$ cat config.mk
export PLATFORM = asap7
export DESIGN_NAME = ber_checker_nch
export DESIGN_NICKNAME = d
export VERILOG_FILES = /design/src/rtl/ber_pkg.sv /design/src/rtl/ber_lane.sv /design/src/rtl/ber_checker_nch.sv
export SDC_FILE = /design/constraint.sdc
export NUM_CORES = 1
export LEC_CHECK = 0
export BUFFER_PORTS_ARGS = -buffer_cell BUFx2_ASAP7_75t_R
export CORE_ASPECT_RATIO = 1.5
export CORE_UTILIZATION = 30
export CORNER = BC
export DETAILED_ROUTE_END_ITERATION = 10
export GPL_TIMING_DRIVEN = 0
export PLACE_DENSITY_LB_ADDON = 0.1
export SLEW_MARGIN = 15
export SYNTH_ARGS = -nofsm -noshare
export SYNTH_HDL_FRONTEND = slang
export SYNTH_SLANG_ARGS = --single-unit
$ cat constraint.sdc
# times in ps, capacitances in fF
create_clock -name clk -period 450 [get_ports clk]
set_input_delay 45 -clock clk [delete_from_list [all_inputs] [get_ports clk]]
set_output_delay 45 -clock clk [all_outputs]
set_load 1 [all_outputs]
$ cat src/rtl/ber_pkg.sv
// Shared definitions for the multi-channel PRBS BER checker:
// per-lane FSM states and the PRBS polynomial tap lookup.
package ber_pkg;

    typedef enum logic [1:0] {
        ST_SEED   = 2'd0,
        ST_VERIFY = 2'd1,
        ST_COUNT  = 2'd2
    } lane_state_t;

    typedef struct packed {
        logic [4:0] hi;
        logic [4:0] lo;
    } prbs_taps_t;

    // 1-based feedback taps of the standard PRBS polynomials x^hi + x^lo + 1.
    function automatic prbs_taps_t prbs_taps(input int order);
        prbs_taps_t t;
        case (order)
            7:       t = '{hi: 5'd7,  lo: 5'd6};
            15:      t = '{hi: 5'd15, lo: 5'd14};
            23:      t = '{hi: 5'd23, lo: 5'd18};
            31:      t = '{hi: 5'd31, lo: 5'd28};
            default: t = '{hi: 5'd9,  lo: 5'd5};
        endcase
        return t;
    endfunction

endpackage

$ cat src/rtl/ber_lane.sv
// One BER checker channel: self-seeding PRBS LFSR, SEED/VERIFY/COUNT FSM,
// per-window error tracking and saturating cumulative counters.
module ber_lane
    import ber_pkg::*;
#(
    parameter int PRBS_ORDER = 9,
    parameter int LOCK_LEN   = 511,
    parameter int WIN_LEN    = 1023,
    parameter int ERR_THR    = 0,
    parameter int LOSS_THR   = 64,
    parameter int CNT_W      = 32
) (
    input  logic             clk,
    input  logic             i_reset,
    input  logic             i_en,
    input  logic             i_rx_bit,
    input  logic             i_clr_cnt,
    output logic             o_locked,
    output logic             o_ber_ok,
    output logic [CNT_W-1:0] o_err_cnt,
    output logic [CNT_W-1:0] o_bit_cnt
);

    localparam prbs_taps_t TAPS   = prbs_taps(PRBS_ORDER);
    localparam int         TAP_HI = int'(TAPS.hi);
    localparam int         TAP_LO = int'(TAPS.lo);
    localparam int         RUN_W  = $clog2(LOCK_LEN + 1);
    localparam int         WIN_W  = $clog2(WIN_LEN + 1);

    lane_state_t           state, state_nxt;
    logic [PRBS_ORDER-1:0] lfsr;
    logic [4:0]            seed_cnt;
    logic [RUN_W-1:0]      run_cnt;
    logic [WIN_W-1:0]      win_bits, win_err, win_err_inc;
    logic                  pred_bit, bit_err, seed_done, run_done, win_end, loss;
    logic                  lfsr_in, counting;

    // Bit 0 holds the newest symbol, so tap n sits at index n-1.
    assign pred_bit    = lfsr[TAP_HI-1] ^ lfsr[TAP_LO-1];
    assign bit_err     = pred_bit ^ i_rx_bit;
    assign seed_done   = (seed_cnt == 5'(PRBS_ORDER - 1));
    assign run_done    = (run_cnt == RUN_W'(LOCK_LEN - 1));
    assign win_end     = (win_bits == WIN_W'(WIN_LEN - 1));
    assign win_err_inc = win_err + WIN_W'(bit_err);
    assign loss        = (32'(win_err_inc) >= LOSS_THR);

    always_ff @(posedge clk) begin
        if (i_reset) state <= ST_SEED;
        else         state <= state_nxt;
    end

    always_comb begin
        state_nxt = state;
        if (i_en) begin
            case (state)
                ST_SEED:   if (seed_done) state_nxt = ST_VERIFY;
                ST_VERIFY: begin
                    if (bit_err)       state_nxt = ST_SEED;
                    else if (run_done) state_nxt = ST_COUNT;
                end
                ST_COUNT:  if (loss) state_nxt = ST_SEED;
                default:   state_nxt = ST_SEED;
            endcase
        end
    end

    // While seeding the LFSR swallows received bits; afterwards it free-runs.
    always_comb begin
        lfsr_in  = pred_bit;
        counting = 1'b0;
        case (state)
            ST_SEED:  lfsr_in  = i_rx_bit;
            ST_COUNT: counting = i_en;
            default:  ;
        endcase
    end

    always_ff @(posedge clk) begin
        if (i_reset) begin
            lfsr     <= '1;
            seed_cnt <= '0;
            run_cnt  <= '0;
            win_bits <= '0;
            win_err  <= '0;
            o_locked <= 1'b0;
            o_ber_ok <= 1'b0;
        end else if (i_en) begin
            lfsr     <= {lfsr[PRBS_ORDER-2:0], lfsr_in};
            seed_cnt <= (state == ST_SEED && !seed_done) ? seed_cnt + 5'd1 : 5'd0;
            run_cnt  <= (state == ST_VERIFY && !bit_err && !run_done) ? run_cnt + RUN_W'(1) : '0;
            o_locked <= (state_nxt == ST_COUNT);
            if (counting) begin
                if (loss) begin
                    win_bits <= '0;
                    win_err  <= '0;
                    o_ber_ok <= 1'b0;
                end else if (win_end) begin
                    win_bits <= '0;
                    win_err  <= '0;
                    o_ber_ok <= (32'(win_err_inc) <= ERR_THR);
                end else begin
                    win_bits <= win_bits + WIN_W'(1);
                    win_err  <= win_err_inc;
                end
            end
        end
    end

    // Cumulative counters saturate; a clear wins over a same-cycle increment.
    always_ff @(posedge clk) begin
        if (i_reset || i_clr_cnt) begin
            o_err_cnt <= '0;
            o_bit_cnt <= '0;
        end else if (counting) begin
            if (o_bit_cnt != '1)            o_bit_cnt <= o_bit_cnt + CNT_W'(1);
            if (bit_err && o_err_cnt != '1) o_err_cnt <= o_err_cnt + CNT_W'(1);
        end
    end

endmodule

$ cat src/rtl/ber_checker_nch.sv
// N_CH independent PRBS bit-error-rate checkers sharing one symbol strobe,
// with per-channel counters packed into wide output buses.
module ber_checker_nch
    import ber_pkg::*;
#(
    parameter int N_CH       = 2,
    parameter int PRBS_ORDER = 9,
    parameter int LOCK_LEN   = 511,
    parameter int WIN_LEN    = 1023,
    parameter int ERR_THR    = 0,
    parameter int LOSS_THR   = 64,
    parameter int CNT_W      = 32
) (
    input  logic                  clk,
    input  logic                  i_reset,
    input  logic                  i_en_rate1,
    input  logic [N_CH-1:0]       i_rx_bits,
    input  logic                  i_clr_cnt,
    output logic [N_CH-1:0]       o_locked,
    output logic [N_CH-1:0]       o_ber_ok,
    output logic [N_CH*CNT_W-1:0] o_err_cnt,
    output logic [N_CH*CNT_W-1:0] o_bit_cnt
);

    for (genvar k = 0; k < N_CH; k++) begin : g_lane
        ber_lane #(
            .PRBS_ORDER (PRBS_ORDER),
            .LOCK_LEN   (LOCK_LEN),
            .WIN_LEN    (WIN_LEN),
            .ERR_THR    (ERR_THR),
            .LOSS_THR   (LOSS_THR),
            .CNT_W      (CNT_W)
        ) u_lane (
            .clk       (clk),
            .i_reset   (i_reset),
            .i_en      (i_en_rate1),
            .i_rx_bit  (i_rx_bits[k]),
            .i_clr_cnt (i_clr_cnt),
            .o_locked  (o_locked[k]),
            .o_ber_ok  (o_ber_ok[k]),
            .o_err_cnt (o_err_cnt[k*CNT_W +: CNT_W]),
            .o_bit_cnt (o_bit_cnt[k*CNT_W +: CNT_W])
        );
    end

endmodule

==> results of run 1 <==
-- metrics by stage --
stage	hold slack, ps	util (%)	cell area (um^2)	total power, uW
6_report	21.39	34.33	173.6	1322
5_1_grt	20.08	34.33	173.6	1356
4_1_cts	21.01	34.33	173.6	1338
3_5_place_dp	38.40	33.34	168.6	797.0
3_3_place_gp	38.31	33.34	168.6	797.1
2_1_floorplan	36.73	-	152.7	785.8
-- where the power goes --
part | internal (uW) | switching (uW)
combinational | 16.8 | 29.7
clock | 283 | 268
sequential | 720 | 3.94
total | 1020 | 302
-- flip-flops by register name, indices dropped and copies added (netlist names) --
signal,cells
g_lane.u_lane.o_bit_cnt,64
g_lane.u_lane.o_ber_ok,2
g_lane.u_lane.lfsr,18
g_lane.u_lane.seed_cnt,10
g_lane.u_lane.win_err,12
g_lane.u_lane.win_bits,20
g_lane.u_lane.o_err_cnt,64
g_lane.u_lane.state,4
g_lane.u_lane.run_cnt,18
g_lane.u_lane.o_locked,2
-- Yosys cell counts, drive strengths merged --
cell type  number  area, um^2
DFFHQN        214       62.40
INV           161       7.057
AND3          112       9.798
NAND2          90       7.873
OR3            89       7.815
AND2           65       5.745
BUF            55       4.432
OR4            53       5.453
AO21           52       4.549
OAI21          44       5.132
OR2            38       3.412
XNOR2          32       5.190
AOI21          31       3.616
OR5            29       3.397
NOR2           25       2.245
OA211          23       2.683
OA21           17       1.735
XOR2           17       2.726
AND4           12       1.239
NOR3            9       1.575
AND5            8      0.9331
AOI211          7       1.225
AO221           4      0.5832
AO31            3      0.6998
NAND3           3      0.6124
AO211           1      0.2333
AO32            1      0.1166
OA31            1      0.2187
-- area by class of cell --
cell class | count | area [um^2]
plain buffers | 55 | 4.432
clock buffers | 18 | 4.505
clock inverters | 3 | 0.5395
fillers | 2493 | 332.0
inverters | 161 | 7.057
multi-input cells | 766 | 78.80
flip-flops and latches | 214 | 62.40
well taps | 204 | 5.949
repair buffers | 136 | 9.914
-- metal layers --
metal | up-vias | global-route usage, %
M5 | 0 | 1.452
M6 | 0 | 0
M1 | 4353 | -
M7 | - | 0
M2 | 5907 | 15.97
M4 | 76 | 1.323
M3 | 415 | 15.79
-- placed cells by master, fill, tap and decap left out, drive strengths merged --
cell | synthesis | layout
OR3 | 89 | 89
AO31 | 3 | 3
CKINVDC | 0 | 1
NAND2 | 90 | 90
AO211 | 1 | 1
AND5 | 8 | 8
AND4 | 12 | 12
AOI21 | 31 | 31
AO32 | 1 | 1
OA31 | 1 | 1
OR5 | 29 | 29
OR2 | 38 | 38
AO21 | 52 | 52
AOI211 | 7 | 7
INV | 161 | 163
NOR3 | 9 | 9
OA21 | 17 | 17
AND2 | 65 | 65
XNOR2 | 32 | 32
BUF | 55 | 209
NOR2 | 25 | 25
AND3 | 112 | 112
OAI21 | 44 | 44
OR4 | 53 | 53
XOR2 | 17 | 17
AO221 | 4 | 4
OA211 | 23 | 23
DFFHQN | 214 | 214
NAND3 | 3 | 3
-- critical path, cell delays in order (launching register included) --
cell and delay, ps:
DFFHQNx1 50, OR4x2 44, OR2x2 20, BUFx3 18, NOR3x1 18, AOI21x1 25
BUFx3 29, NAND3x1 22, AND3x1 20
-- kinds of logic after synthesis --
kind of cell | Yosys count | synth area share [%]
compound gates | 184 | 13.62
xor+xnor | 49 | 5.185
buf+inv | 216 | 7.524
flops | 214 | 40.87
simple gates | 533 | 32.81
-- path summary, 6_finish.rpt --
kind                                                        to  slack [ps]
worst min-delay path                 g_lane[0].u_lane.state[0]          21
worst max-delay path            g_lane[1].u_lane.o_err_cnt[24]         185
worst max register to register  g_lane[1].u_lane.o_err_cnt[24]         185
worst min register to register  g_lane[0].u_lane.o_err_cnt[11]          38
==> results.json, run 1 <==
{
  "synth_nets": 1202,
  "cp.arrival_ps": 320,
  "rsz0062_at_grt": "no",
  "first_global_vias": 10164,
  "grt_pass1_wl_um": 5517,
  "root_buffer": "BUFx8",
  "die_w_um": 20.42,
  "via_per_inst": 6.905,
  "grt-ovfl-total": 0,
  "ys.warnings.count": 1,
  "r2r_start": "g_lane[1].u_lane.o_err_cnt[0]",
  "drtIter0Drc": 210,
  "max_freq_mhz": 3771,
  "cts_resized": 0,
  "cts_tree": "built",
  "synth_area_um2": 152.7,
  "m3RoutedLength_um": 1881,
  "core_um2": 505.6,
  "leakage_uw": 0.1105,
  "postSynthAreaPerCell_um2": 0.1277,
  "hold_buffers": 0,
  "dp_hpwl_um": 2769,
  "hold_start": "i_en_rate1",
  "fin_setup_tns_ps": 0,
  "hold_depth": 4,
  "start_util_pct": 30.20,
  "crit_start": "g_lane[1].u_lane.o_err_cnt[0]",
  "finalHoldViolations": 0,
  "die_area_um2": 605.0,
  "worstHoldPathType": "primary input to flip-flop",
  "status": "completed",
  "fin_crit_ps": 265.2,
  "cts_made_buffers": 13,
  "finClkSkew_ps": 6.749,
  "vias": 10751,
  "drc_errors": 0,
  "cap_violations": 0,
  "required_ps": 505,
  "postCtsSetupBuffers": 0,
  "clock_latency_ps": 66,
  "crit_path_end_kind": "flip-flop",
  "setup_viol": 0,
  "reg2reg_depth": 8,
  "wl_m4_um": 219,
  "ant_nets": 0,
  "path_class": "flip-flop to flip-flop",
  "num_io_pins": 138,
  "slew_headroom_pct": 78.36,
  "row_count": 102,
  "fin_crit_sh_pct": 58.93,
  "worst_slack_ps": 184.8,
  "wirelength_um": 3641,
  "cp_max_fo": 10,
  "grt_start_max_net_pins": 25,
  "cts.sinks": 214,
  "cts_max_path_buffers": 3,
  "dp.cells": 1536,
  "diodes": 0,
  "area_growth_pct": 13.69,
  "post_drt_wl_per_cell_um": 2.338,
  "wl_m2_um": 1462,
  "die_h_um": 29.63,
  "synth_cell_types": 42,
  "stdcell_count": 1557,
  "synth_cells": 1196,
  "htree_levels": 1,
  "grt_util_all_layers_pct": 7.171,
  "worstMarginPinSlew_ps": 69.25,
  "place_congestion": 0.5715,
  "layout-drive-gt1-share_pct": 30.75,
  "portBuffers": 136,
  "dr.pass1.iters": 4,
  "fin_nets": 1353,
  "pre_cts_ws_ps": 183.5,
  "drv_slew": 0,
  "max-vdd-ir-drop_mv": 2.893,
  "top_layer_used": "M5",
  "pwr_density_cell_mw_per_mm2": 7614,
  "ys_ff_latch": 214,
  "path_clk_slew_ps": 20,
  "yosysSeqAreaShare_pct": 40.87,
  "startpoint_type": "flip-flop"
}
Note: power is estimated with default switching activity, not from simulation.
==> run 2: changes to the inputs <==
clock period = 260 ps   (was 450 ps; I/O delays follow)
==> results.json, run 2 (synthesis gave the netlist of run 1 again) <==
{
  "stdcell_count": 1559,
  "finalPower_uw": 2287,
  "die_h_um": 29.63,
  "post_drt_wl_per_cell_um": 2.337,
  "drc_errors": 0,
  "fin_crit_ps": 254.4,
  "startpoint_type": "flip-flop",
  "pwr_density_cell_mw_per_mm2": 13160,
  "finClkSkew_ps": 6.714,
  "pre_cts_ws_ps": -6.489,
  "rsz0062_at_grt": "no",
  "final_cell_mix": "DFFHQNx1 (213), BUFx2 (180), INVx1 (160), AND3x1 (112), NAND2x1 (90)",
  "clock_latency_ps": 66,
  "slew_headroom_pct": 78.40,
  "cp.arrival_ps": 308,
  "cp_max_fo": 10,
  "portBuffers": 136,
  "hold_buffers": 0,
  "leakage_uw": 0.1109,
  "core_um2": 505.6,
  "num_io_pins": 138,
  "r2r_start": "g_lane[0].u_lane.o_bit_cnt[23]",
  "path_clk_slew_ps": 20,
  "required_ps": 313,
  "diodes": 0,
  "cts.sinks": 214,
  "crit_start": "g_lane[0].u_lane.o_bit_cnt[23]",
  "nFillCells": 2495,
  "reg_top3": "g_lane.u_lane.o_bit_cnt (64), g_lane.u_lane.o_err_cnt (64), g_lane.u_lane.win_bits (20)",
  "htree_levels": 1,
  "wirelength_um": 3643,
  "dp_hpwl_um": 2769,
  "ant_nets": 0,
  "cts_max_path_buffers": 3,
  "grt_util_all_layers_pct": 7.172,
  "worstHoldPathType": "primary input to flip-flop",
  "cap_violations": 0,
  "grt_start_max_net_pins": 25,
  "dr.pass1.iters": 4,
  "die_area_um2": 605.0,
  "layout_commonest_cell": "DFFHQNx1",
  "drv_slew": 0,
  "fin_nets": 1355,
  "first_global_vias": 10164,
  "crit_path_end_kind": "flip-flop",
  "cts_tree": "built",
  "status": "completed",
  "setup_viol": 0,
  "grt-ovfl-total": 0,
  "max_freq_mhz": 3930,
  "max-vdd-ir-drop_mv": 4.996,
  "area_growth_pct": 13.85,
  "die_w_um": 20.42,
  "fin_crit_sh_pct": 97.86,
  "place_congestion": 0.5715,
  "worst_slack_ps": 5.572,
  "drtIter0Drc": 201,
  "vias": 10789,
  "start_util_pct": 30.20,
  "cts_made_buffers": 13,
  "grt_pass1_wl_um": 5518,
  "via_per_inst": 6.920,
  "dp.cells": 1536,
  "fin_util_pct": 34.38,
  "worstMarginPinSlew_ps": 69.12,
  "row_count": 102,
  "root_buffer": "BUFx8",
  "finalHoldViolations": 0,
  "path_class": "flip-flop to flip-flop",
  "hold_start": "i_en_rate1",
  "layout-drive-gt1-share_pct": 30.92
}
run 2: cell count changes in the layout (fill, tap and decap cells not counted), sizes merged:
cell,change
BUF,+2
run 2: report_power, final:
group / switching (uW) / internal (uW) / total (uW)
registers: 6.82 / 1250 / 1250
clock network: 464 / 490 / 954
logic: 51.4 / 29.1 / 80.6
run 2: worst paths after layout:
kind | end | slack, ps | cells after the start
worst max-delay path | g_lane[0].u_lane.o_bit_cnt[28] | 6 | 6
worst min-delay path | g_lane[0].u_lane.state[0] | 3 | 4
worst max register to register | g_lane[0].u_lane.o_bit_cnt[28] | 6 | 6
worst min register to register | g_lane[0].u_lane.o_err_cnt[11] | 38 | 1
run 2: area by class of cell:
class                   count  area, um^2  area share (%)
multi-input cells         766       78.80           45.33
flip-flops and latches    214       62.42           35.91
repair buffers            138       10.09           5.804
inverters                 161       7.057           4.059
well taps                 204       5.949           3.422
clock buffers              18       4.505           2.592
plain buffers              55       4.476           2.575
clock inverters             3      0.5395          0.3103
run 2: routing by layer:
metal	vias to the layer above	share of wire, %	wire length, um	global-route usage (%)
M1	4356	-	-	-
M4	76	6.0	218	1.323
M3	421	51	1875	15.80
M7	-	0	0	0
M5	0	2.1	77	1.452
M2	5936	40	1472	15.96
M6	0	0	0	0
run 2: worst max-delay path, stage by stage, from the launching register on:
cell	delay [ps]
DFFHQNx1	53
OR5x1	40
OR5x1	43
NOR3x1	31
BUFx2	33
OR4x1	21
AND3x1	19
run 2: stage by stage:
| step | TNS, ps | hold WS (ps) | area (um^2) |
|---|---|---|---|
| 6_report | 0 | 2.541 | 173.8 |
| 5_1_grt | 0 | 1.080 | 173.8 |
| 4_1_cts | 0 | 2.008 | 173.6 |
| 3_5_place_dp | -7.741 | 38.40 | 168.6 |
| 3_3_place_gp | -7.463 | 38.31 | 168.6 |
| 2_1_floorplan | 0 | 36.73 | 152.7 |
run 2: repair_timing:
action / in CTS / in global routing
setup buffers: 0 / 2
endpoints found under the setup margin: 3 / 9
pin swaps: 1 / 0
gates resized for setup: 2 / 1
==> run 3: changes to the inputs <==
CTS_BUF_LIST = BUFx16f_ASAP7_75t_R   (was unset)
SYNTH_HIERARCHICAL = 1   (was unset)
SYNTH_MINIMUM_KEEP_SIZE = 0   (was unset)
==> results.json, run 3 <==
{
  "drv_slew": 0,
  "dr.pass1.iters": 4,
  "pwr_density_cell_mw_per_mm2": 13100,
  "path_class": "flip-flop to flip-flop",
  "async_flop_share_pct": 0,
  "fin_crit_ps": 255.0,
  "fin_util_pct": 34.44,
  "worstMarginPinSlew_ps": 64.09,
  "p_int_uw": 1865,
  "ys_ff_latch": 214,
  "layout_commonest_cell": "DFFHQNx1",
  "grt-ovfl-total": 0,
  "finalHoldViolations": 0,
  "pre_cts_ws_ps": 5.053,
  "crit_path_end_kind": "flip-flop",
  "die_area_um2": 643.5,
  "diodes": 0,
  "reg_top3": "g_lane.u_lane/o_bit_cnt (64), g_lane.u_lane/o_err_cnt (64), g_lane.u_lane/win_bits (20)",
  "finalPower_uw": 2432,
  "drc_errors": 0,
  "dp_hpwl_um": 3095,
  "portBuffers": 137,
  "path_common_cell": "BUFx2",
  "fin_setup_tns_ps": 0,
  "synth_area_um2": 163.3,
  "cts.sinks": 214,
  "startpoint_type": "flip-flop",
  "seq_area_um2": 62.42,
  "max_freq_mhz": 3921,
  "ant_nets": 0,
  "reg2reg_depth": 7,
  "p_comb_share_pct": 4.0,
  "crit_chain": "OR4x2 > OR4x1 > BUFx6f > NOR3x2 > BUFx2 > BUFx2 > OA211x2",
  "finClkSkew_ps": 6.143,
  "grt_util_all_layers_pct": 7.457,
  "synth_cell_types": 40,
  "core_um2": 538.9,
  "switching_power_uw": 566.2,
  "layout-drive-gt1-share_pct": 33.08,
  "worstHoldPathType": "primary input to flip-flop",
  "fin_crit_sh_pct": 98.08,
  "cts_tree": "built",
  "final_cell_mix": "DFFHQNx1 (213), BUFx2 (203), INVx1 (166), OR3x1 (84), AND3x1 (78)",
  "clock_latency_ps": 56,
  "synth_cells": 1281,
  "path_clk_slew_ps": 17,
  "via_per_inst": 7.355,
  "drtIter0Drc": 237,
  "yosys.area.top_type_share_pct": 38.22,
  "rsz0062_at_grt": "no",
  "required_ps": 305,
  "hold_depth": 4,
  "synth_top_area_cell": "DFFHQNx1",
  "fin_nets": 1443,
  "synth.area.top_cells": "DFFHQNx1 (38%), OAI21x1 (5.3%), OR4x1 (4.6%)",
  "post_drt_wl_per_cell_um": 2.464,
  "r2r_end": "g_lane[1].u_lane/o_err_cnt[3]",
  "max-vdd-ir-drop_mv": 6.559,
  "pwr-share-seq_pct": 51.9,
  "slowest_delay_ps": 53,
  "synth_most_common_cell": "DFFHQNx1",
  "synth_nets": 1287,
  "die_h_um": 30.57,
  "slew_headroom_pct": 79.97,
  "cp.arrival_ps": 300,
  "place_congestion": 0.5408,
  "num_io_pins": 138,
  "row_count": 105,
  "cts_max_path_buffers": 3,
  "leakage_uw": 0.1194,
  "yosysSeqAreaShare_pct": 38.22,
  "start_util_pct": 30.30,
  "vias": 12173,
  "p_clk_share_pct": 44.1,
  "hold_ws_ps": 12.71,
  "wirelength_um": 4078,
  "grt_pass1_wl_um": 6178,
  "nFillCells": 2629,
  "sw_frac_of_total_pct": 23.28,
  "ys.warnings.count": 34,
  "r2r_slack_ps": 5,
  "cts_made_buffers": 14,
  "synth_common_cells": "DFFHQNx1 (214), INVx1 (165), OR3x1 (84), AND3x1 (78), OAI21x1 (74)",
  "worst_slack_ps": 4.991,
  "postSynthAreaPerCell_um2": 0.1275,
  "multi_input_area_um2": 87.29,
  "cap_violations": 0,
  "synth_top_flop_cell": "DFFHQNx1",
  "status": "completed",
  "htree_levels": 1,
  "r2r_start": "g_lane[1].u_lane/o_err_cnt[4]",
  "cp_max_fo": 10,
  "root_buffer": "BUFx16f",
  "die_w_um": 21.05,
  "setup_viol": 0,
  "first_global_vias": 11451,
  "area_growth_pct": 13.67,
  "grt_start_max_net_pins": 24,
  "hold_end": "g_lane[1].u_lane/o_err_cnt[29]",
  "crit_slowest_cell": "DFFHQNx1",
  "hold_start": "i_clr_cnt"
}
-- run 3: changes by cell type in the layout (fill, tap and decap cells not counted), moves of 11 or more --
cell / previous run / this run
BUFx2: 180 / 203
OR4x1: 50 / 73
OA21x2: 17 / 28
OAI21x1: 44 / 74
AND4x1: 11 / 33
OA211x2: 23 / 59
AND2x2: 64 / 39
NAND2x1: 90 / 57
AND3x1: 112 / 78
XNOR2x2: 28 / 12
-- run 3: worst max-delay path by stage --
stage | cells past startpoint | slack, ps | to | startpoint
5_1_grt | 7 | 2 | g_lane[1].u_lane/o_err_cnt[2] | g_lane[1].u_lane/o_err_cnt[4]
6_report | 7 | 5 | g_lane[1].u_lane/o_err_cnt[3] | g_lane[1].u_lane/o_err_cnt[4]
3_3_place_gp | 8 | 3 | g_lane[1].u_lane/o_err_cnt[3] | g_lane[1].u_lane/o_err_cnt[0]
3_5_place_dp | 8 | 5 | g_lane[1].u_lane/o_err_cnt[3] | g_lane[1].u_lane/o_err_cnt[0]
4_1_cts | 8 | 5 | g_lane[1].u_lane/o_err_cnt[3] | g_lane[1].u_lane/o_err_cnt[0]
2_1_floorplan | 8 | 28 | g_lane[1].u_lane/o_err_cnt[8] | g_lane[1].u_lane/o_err_cnt[0]
-- run 3: area by class of cell --
type,count,share of cell area (%)
multi-input cells,823,47.03
inverters,167,3.983
clock inverters,8,0.4399
plain buffers,77,3.339
clock buffers,16,2.765
flip-flops and latches,214,33.63
repair buffers,140,5.515
well taps,210,3.299
-- run 3: metrics by stage --
step                area (um^2)  cells
floorplan                 163.3   1281
finish                    185.6   1655
detailed placement        179.4   1628
global route              185.6   1655
global placement          179.4   1628
CTS                       185.4   1653
-- run 3: repair_timing --
item	CTS	global route
resized for setup	0	1
endpoints found under the setup margin	0	9
hold endpoints to repair	2	0
hold buffers	1	0
setup buffers	0	2
-- run 3: routing by layer --
metal / global-route usage (%) / vias up / wire [um]
M5: 1.278 / 0 / 69
M7: 0 / - / 0
M3: 16.97 / 474 / 2173
M1: - / 4850 / -
M2: 15.80 / 6793 / 1553
M4: 1.727 / 56 / 282
M6: 0 / 0 / 0
-- run 3: cells by family (layout without fill, tap and decap cells) --
kind of cell	after synthesis	count (layout)	share of synthesized area (%)
AND/OR/NAND/NOR	523	523	31.02
AO/OA/AOI/OAI	274	274	19.89
buffers and inverters	244	408	8.322
flip-flops	214	214	38.22
XOR/XNOR	26	26	2.554
-- run 3: power groups by stage --
stage | Sequential [uW] | Clock (uW) | Combinational, uW
floorplan | 1300 | 0 | 78.7
global placement | 1300 | 0 | 98.6
detailed placement | 1300 | 0 | 98.4
CTS | 1260 | 1090 | 99.0
global route | 1260 | 1120 | 103
finish | 1260 | 1070 | 97.4
-- run 3: worst max-delay path, delay by kind of cell (launching register included) --
kind / cells / cell delay, ps
AO/OA/AOI/OAI: 1 / 24
flip-flops: 1 / 53
buffers and inverters: 3 / 73
AND/OR/NAND/NOR: 3 / 87
